File: config.mk
export PLATFORM = ihp-sg13g2
export DESIGN_NAME = run_step_ctrl
export DESIGN_NICKNAME = d
export VERILOG_FILES = /design/src/rtl/run_ctrl_pkg.sv /design/src/rtl/btn_debounce.sv /design/src/rtl/run_step_ctrl.sv
export SDC_FILE = /design/constraint.sdc
export NUM_CORES = 1
export LEC_CHECK = 0
export ABC_AREA = 1
export BUFFER_PORTS_ARGS = -buffer_cell sg13g2_buf_1
export CORE_UTILIZATION = 45
export CTS_CLUSTER_DIAMETER = 60
export CTS_CLUSTER_SIZE = 8
export DETAILED_ROUTE_END_ITERATION = 7
export GPL_ROUTABILITY_DRIVEN = 0
export HOLD_SLACK_MARGIN = 0.1
export PLACE_DENSITY = 0.81
export SLEW_MARGIN = 20
export SYNTH_ARGS = -nofsm -noshare
export SYNTH_HDL_FRONTEND = slang
export SYNTH_HIERARCHICAL = 1
export SYNTH_SLANG_ARGS = --single-unit
File: constraint.sdc
create_clock -name Clk -period 1 [get_ports Clk]
set_input_delay 0.2 -clock Clk [delete_from_list [all_inputs] [get_ports Clk]]
set_output_delay 0.2 -clock Clk [all_outputs]
set_load 0.1 [all_outputs]
File: src/rtl/run_ctrl_pkg.sv
// Shared types and defaults for the run/step execution controller.
// State values are fixed because the display decodes them directly.
package run_ctrl_pkg;

    typedef enum logic [1:0] {
        ST_HALT = 2'd0,
        ST_RUN  = 2'd1,
        ST_STEP = 2'd2,
        ST_BRK  = 2'd3
    } run_state_t;

    localparam int DEBOUNCE_CYCLES_DEF = 16;
    localparam int CNT_W_DEF           = 16;

endpackage

File: src/rtl/btn_debounce.sv
// Step button conditioning: two-flop synchronizer, stability debounce and a
// one-cycle pulse on each accepted rising edge of the debounced level.
module btn_debounce
    import run_ctrl_pkg::*;
#(
    parameter int DEBOUNCE_CYCLES = DEBOUNCE_CYCLES_DEF
) (
    input  logic clk,
    input  logic reset,
    input  logic btn,
    output logic rise
);

    localparam int CW = $clog2(DEBOUNCE_CYCLES) + 1;

    logic          sync_1;
    logic          sync_2;
    logic          level;
    logic          level_q;
    logic [CW-1:0] cnt;

    // Counter only runs while the synchronized input disagrees with the
    // accepted level; any sample that agrees restarts the stability window.
    always_ff @(posedge clk) begin
        if (reset) begin
            sync_1  <= 1'b0;
            sync_2  <= 1'b0;
            level   <= 1'b0;
            level_q <= 1'b0;
            cnt     <= '0;
        end else begin
            sync_1  <= btn;
            sync_2  <= sync_1;
            level_q <= level;
            if (sync_2 == level) begin
                cnt <= '0;
            end else if (cnt == CW'(DEBOUNCE_CYCLES - 1)) begin
                level <= sync_2;
                cnt   <= '0;
            end else begin
                cnt <= cnt + 1'b1;
            end
        end
    end

    assign rise = level & ~level_q;

endmodule

File: src/rtl/run_step_ctrl.sv
// Execution controller: converts divider ticks into a one-cycle Advance
// enable with free-run, single-step and PC-breakpoint halt modes.
module run_step_ctrl
    import run_ctrl_pkg::*;
#(
    parameter int DEBOUNCE_CYCLES = DEBOUNCE_CYCLES_DEF,
    parameter int CNT_W           = CNT_W_DEF
) (
    input  logic             Clk,
    input  logic             Reset,
    input  logic             Tick,
    input  logic             RunSw,
    input  logic             StepBtn,
    input  logic             BrkEn,
    input  logic [31:0]      BrkAddr,
    input  logic [31:0]      WB_PCAddResult,
    output logic             Advance,
    output logic             Halted,
    output logic [1:0]       State,
    output logic [CNT_W-1:0] CycleCount
);

    run_state_t state_q;
    run_state_t state_d;
    logic       adv_d;
    logic       step_req;
    logic       mask;
    logic       hit;

    btn_debounce #(
        .DEBOUNCE_CYCLES(DEBOUNCE_CYCLES)
    ) u_btn (
        .clk   (Clk),
        .reset (Reset),
        .btn   (StepBtn),
        .rise  (step_req)
    );

    assign hit = BrkEn & (WB_PCAddResult == BrkAddr) & ~mask;

    always_comb begin
        state_d = state_q;
        adv_d   = 1'b0;
        case (state_q)
            ST_HALT: begin
                if (RunSw)         state_d = ST_RUN;
                else if (step_req) state_d = ST_STEP;
            end
            ST_RUN: begin
                if (!RunSw)        state_d = ST_HALT;
                else if (hit)      state_d = ST_BRK;
                else if (Tick)     adv_d   = 1'b1;
            end
            ST_STEP: begin
                if (Tick) begin
                    adv_d   = 1'b1;
                    state_d = ST_HALT;
                end
            end
            ST_BRK: begin
                if (!RunSw)        state_d = ST_HALT;
                else if (step_req) state_d = ST_STEP;
            end
            default: state_d = ST_HALT;
        endcase
    end

    // Mask suppresses the breakpoint until the first instruction retires after
    // (re)entering RUN, so execution can resume from the breakpoint PC.
    always_ff @(posedge Clk) begin
        if (Reset) begin
            state_q    <= ST_HALT;
            Advance    <= 1'b0;
            Halted     <= 1'b1;
            CycleCount <= '0;
            mask       <= 1'b1;
        end else begin
            state_q <= state_d;
            Advance <= adv_d;
            Halted  <= (state_d == ST_HALT) || (state_d == ST_BRK);
            if (Advance)
                CycleCount <= CycleCount + 1'b1;
            if (state_d == ST_RUN && state_q != ST_RUN)
                mask <= 1'b1;
            else if (Advance && state_q == ST_RUN)
                mask <= 1'b0;
        end
    end

    assign State = state_q;

endmodule

==> impl_metrics.json, run 1 <==
{
  "outcome": "finished, violations left",
  "violations": "negative setup slack",
  "critPathCaptureType": "flip-flop",
  "grt_first_pass_wirelength_um": 12200,
  "rsz0062_at_grt": "yes",
  "final.setup_skew_ns": 0.00560,
  "nFillCells": 410,
  "fmax_mhz": 895,
  "arrival_ns": 1.21,
  "syn_to_final_growth_pct": 39.4,
  "seqCellArea_sq_um": 1500,
  "drv_fanout": 0,
  "irDropWorstVdd_v": 0.00441,
  "layout-drive-gt1-share_pct": 19.4,
  "synth.top_cell.area_share_pct": 42.6,
  "diodes": 0,
  "die_w_um": 123,
  "seq_area_frac_synth_pct": 42.6,
  "start_util_pct": 47.7,
  "synth_cell_types": 24,
  "ys_ff_latch": 30,
  "synth_ff_type": "dfrbpq_1",
  "cts_buffers": 9,
  "synthCells": 272,
  "dr.pass1.iters": 4,
  "setup_viol": 9,
  "timing.setup.tns_ns": -0.674,
  "tightest_slew_ns": 0.223,
  "dp_hpwl_um": 6670,
  "min_period_ns": 1.12,
  "p_leak_uw": 0.168,
  "avgSynthCellArea_sq_um": 12.7,
  "cap_violations": 0,
  "routed_via_density": 4.64,
  "first_iter_violations": 93,
  "clock-root-buffer": "buf_4",
  "num_io_pins": 90,
  "synth_area_leader_cell": "dfrbpq_1",
  "rr_worst_depth": 9,
  "relSlewSlack_pct": 91.1,
  "start_kind": "flip-flop",
  "taps": 0,
  "finalNetCount": 494,
  "clock-sinks": 30,
  "min-delay-path-class": "in2reg",
  "power.density_nw_per_um2": 532,
  "path_clk_slew_ns": 0.04,
  "via_count": 1984,
  "rows": 22,
  "syn_area_sq_um": 3450,
  "grt_pass1_vias": 1997,
  "clockBufferDepth": 2,
  "dieHeight_um": 123,
  "io_buffer_count": 89,
  "final_cell_mix": "buf_1, inv_1, nand2_1",
  "overflow": 0,
  "worstSetupPathType": "reg2reg",
  "min_from": "StepBtn",
  "whs_endpoint": "u_btn/sync_1$_SDFF_PP0_",
  "drv_slew": 0,
  "whs_ns": 0.128,
  "finalCritPeriodShare_pct": 112,
  "cp_max_fo": 3,
  "ff2ff_setup_slack_ns": -0.12,
  "core_area_sq_um": 7220,
  "drc": 0,
  "r2r-end": "CycleCount[14]$_SDFFE_PP0P_",
  "ctsHoldBuffers": 0,
  "post-route-worst-setup-slack_ns": -0.117,
  "multi_input_area_sq_um": 1740,
  "layout_commonest_cell": "buf_1",
  "routed_wl_um": 7790,
  "wl_per_cell_um": 18.2,
  "dieArea_sq_um": 15000,
  "synth_top_cells_by_area": "dfrbpq_1, nand2_1, nor2_1",
  "grt_max_degree": 9,
  "tritoncts": "built",
  "whs_path_depth": 2,
  "cp.required_ns": 1.09,
  "final_hold_viol_count": 0,
  "cts.htree.levels": 3,
  "ys_warn_count": 4,
  "track_usage_pct": 7.30,
  "r2r_start": "Advance$_SDFF_PP0_",
  "ant_nets": 0,
  "antenna_found_initial": 0,
  "clk_latency_ns": 0.22
}
## how the worst max path moves through the flow
stage                                  start  slack [ns]  depth (start not counted)                           to
after global routing      Advance$_SDFF_PP0_       -0.22                         10  CycleCount[13]$_SDFFE_PP0P_
final                     Advance$_SDFF_PP0_       -0.12                          9  CycleCount[14]$_SDFFE_PP0P_
after CTS                 Advance$_SDFF_PP0_        -0.1                          9  CycleCount[14]$_SDFFE_PP0P_
after floorplan           Advance$_SDFF_PP0_       -0.23                          9  CycleCount[13]$_SDFFE_PP0P_
after global placement    WB_PCAddResult[24]       -0.11                         11            Halted$_SDFF_PP1_
after detailed placement   WB_PCAddResult[7]       -0.14                          8            Halted$_SDFF_PP1_
## cell families (layout without fill, tap and decap cells)
group / count (synthesis) / after routing / synth area share, %
AO/OA/AOI/OAI: 25 / 25 / 6.63
buffers and inverters: 52 / 180 / 8.37
other: 2 / 30 / 0.421
AND/OR/NAND/NOR: 149 / 149 / 36.1
flip-flops: 30 / 30 / 42.6
XOR/XNOR: 14 / 14 / 5.89
## where the power goes
group	switching (uW)	internal [uW]
Combinational	146	113
Sequential	4.65	1630
Clock	286	379
## cell type report
type	instances	share of cell area [%]
clock inverters	2	0.227
flip-flops and latches	30	31.3
inverters	51	5.96
repair buffers	114	18.6
tie cells	30	4.53
clock buffers	13	3.32
multi-input cells	188	36.1
## synth_stat cells (2+ instances only)
library cell and instances:
inv_1 49, nand2_1 47, nor2_1 44, dfrbpq_1 30, a21oi_1 13, nor3_1 13
nand3_1 12, o21ai_1 11, nor2b_1 10, xnor2_1 8, nand2b_1 7, xor2_1 6
nand2_2 5, nor3_2 3, inv_2 2, nand4_1 2, nor4_1 2, tiehi 2
## per-layer routing
| layer | vias to the layer above | routed length, um | global-route usage (%) |
|---|---|---|---|
| Metal2 | 801 | 4870 | 21.5 |
| Metal4 | 0 | 237 | 0.184 |
| Metal1 | 1142 | - | - |
| Metal3 | 41 | 2690 | 9.15 |
| Metal5 | - | 0 | 0 |
## state kept, by name, indices dropped and copies added (netlist names)
register       flops
u_btn/level        1
u_btn/sync_1       1
u_btn/sync_2       1
Advance            1
mask               1
u_btn/cnt          5
State              2
Halted             1
CycleCount        16
u_btn/level_q      1
## through the flow
stage | cells | area, sq um | worst slack (ns) | util (%) | total power, uW
after floorplan | 300 | 3700 | -0.231 | - | 1800
after CTS | 428 | 4770 | -0.0986 | 66.0 | 2580
after detailed placement | 404 | 4510 | -0.139 | 62.4 | 1910
final | 428 | 4810 | -0.117 | 66.5 | 2560
after global placement | 404 | 4510 | -0.110 | 62.4 | 1900
after global routing | 428 | 4810 | -0.219 | 66.5 | 2660
## worst max-delay path: stages, from the launching register on
cell      delay [ns]
dfrbpq_2        0.19
nand2_2         0.06
inv_2           0.04
nand2_2         0.05
nor3_2          0.10
nand4_1         0.13
buf_2           0.11
nor3_2          0.12
nand3_1         0.12
a21oi_1         0.08
## timing repair
action,CTS,global route
gates resized for setup,5,9
hold endpoints to repair,0,0
pin swaps,2,3
setup buffers,9,4
gates cloned,0,0
setup endpoints to repair,9,14
No activity file was read; power rests on OpenSTA's default activity.
==> inputs of run 2 (changes only) <==
--- a/config.mk
+++ b/config.mk
@@ -14,6 +14,7 @@
 export GPL_ROUTABILITY_DRIVEN = 0
 export HOLD_SLACK_MARGIN = 0.1
 export PLACE_DENSITY = 0.81
+export RECOVER_POWER = 50
 export SLEW_MARGIN = 20
 export SYNTH_ARGS = -nofsm -noshare
 export SYNTH_HDL_FRONTEND = slang
==> impl_metrics.json, run 2 (synthesized netlist as in run 1, its figures left out) <==
{
  "grt_max_degree": 9,
  "finalNetCount": 494,
  "path_clk_slew_ns": 0.04,
  "final_cell_mix": "buf_1, inv_1, nand2_1",
  "grt_pass1_vias": 1997,
  "final_hold_viol_count": 0,
  "clockBufferDepth": 2,
  "overflow": 0,
  "min_period_ns": 1.12,
  "finalCritPeriodShare_pct": 112,
  "arrival_ns": 1.21,
  "clock-sinks": 30,
  "cts.htree.levels": 3,
  "min-delay-path-class": "in2reg",
  "num_io_pins": 90,
  "outcome": "finished, violations left",
  "cp.required_ns": 1.09,
  "syn_to_final_growth_pct": 38.5,
  "rows": 22,
  "violations": "negative setup slack",
  "largest_reg_flops": 16,
  "ant_nets": 0,
  "whs_path_depth": 2,
  "post-route-worst-setup-slack_ns": -0.117,
  "dr.pass1.iters": 4,
  "first_iter_violations": 97,
  "cts_buffers": 9,
  "clk_latency_ns": 0.22,
  "nFillCells": 413,
  "critPathCaptureType": "flip-flop",
  "power_uw": 2550,
  "setup_viol": 9,
  "wl_per_cell_um": 18.2,
  "cap_violations": 0,
  "layout_commonest_cell": "buf_1",
  "final_util_pct": 66.1,
  "start_util_pct": 47.7,
  "p_leak_uw": 0.170,
  "tightest_slew_ns": 0.223,
  "worstSetupPathType": "reg2reg",
  "irDropWorstVdd_v": 0.00442,
  "diodes": 0,
  "drv_slew": 0,
  "ff2ff_setup_slack_ns": -0.12,
  "tritoncts": "built",
  "clock-root-buffer": "buf_4",
  "start_kind": "flip-flop",
  "antenna_found_initial": 0,
  "grt_first_pass_wirelength_um": 12200,
  "dp_hpwl_um": 6670,
  "core_area_sq_um": 7220,
  "power.density_nw_per_um2": 535,
  "io_buffer_count": 89,
  "rsz0062_at_grt": "yes",
  "whs_ns": 0.128,
  "via_count": 1988,
  "dieArea_sq_um": 15000,
  "relSlewSlack_pct": 91.1,
  "routed_wl_um": 7790,
  "fmax_mhz": 895,
  "cp_max_fo": 3,
  "dieHeight_um": 123,
  "rr_worst_depth": 9,
  "largest-register": "CycleCount",
  "die_w_um": 123,
  "routed_via_density": 4.64,
  "ctsHoldBuffers": 0,
  "drc": 0,
  "layout-drive-gt1-share_pct": 18.2,
  "final.setup_skew_ns": 0.00558,
  "drv_fanout": 0,
  "track_usage_pct": 7.30,
  "taps": 0
}
run 2: changes by cell type in the layout (fill, tap and decap cells not counted):
cell,delta
buf_1,+1
buf_8,-1
dfrbpq_1,+1
dfrbpq_2,-1
nand2_1,+1
nand2_2,-1
nor2b_1,+1
nor2b_2,-1
nor3_1,+1
nor3_2,-1
run 2: power breakdown:
part           total, uW  internal (uW)  switching [uW]
registers           1630           1630            4.57
logic                255            110             145
clock network        664            379             285
run 2: metrics by stage:
step	instances	TNS (ns)	setup slack [ns]	instance area [sq um]
after floorplan	300	-1.41	-0.231	3700
after CTS	428	-0.532	-0.0986	4770
after detailed placement	404	-0.530	-0.139	4510
final	428	-0.675	-0.117	4770
after global placement	404	-0.310	-0.110	4510
after global routing	428	-1.75	-0.219	4770
run 2: timing repair:
action / in CTS / in global routing
pin swaps: 2 / 3
gates resized for setup: 5 / 9
setup buffers: 9 / 4
cloned: 0 / 0
setup endpoints to repair: 9 / 14
run 2: worst paths after layout:
check / start / end
worst max-delay path: Advance$_SDFF_PP0_ / CycleCount[14]$_SDFFE_PP0P_
worst min-delay path: StepBtn / u_btn/sync_1$_SDFF_PP0_
worst max register to register: Advance$_SDFF_PP0_ / CycleCount[14]$_SDFFE_PP0P_
worst min register to register: u_btn/sync_1$_SDFF_PP0_ / u_btn/sync_2$_SDFF_PP0_
run 2: layout make-up:
type	count	area [sq um]	area share, %
Timing Repair Buffer	114	876	18.4
Clock inverter	2	10.9	0.228
Sequential cell	30	1500	31.4
Multi-Input combinational cell	188	1720	36.1
Clock buffer	13	160	3.34
Inverter	51	287	6.01
Tie cell	30	218	4.56
run 2: layer usage:
metal	routed length, um	global-route usage, %	share of wire (%)	vias to the layer above
Metal1	-	-	-	1143
Metal2	4890	21.5	63	803
Metal3	2680	9.15	34	42
Metal4	227	0.184	2.9	0
Metal5	0	0	0	-
run 2: critical path: stages (launching register included):
cell and delay [ns]:
dfrbpq_2 0.19, nand2_2 0.06, inv_2 0.04, nand2_2 0.05, nor3_2 0.10, nand4_1 0.13, buf_2 0.11, nor3_2 0.12
nand3_1 0.12, a21oi_1 0.08
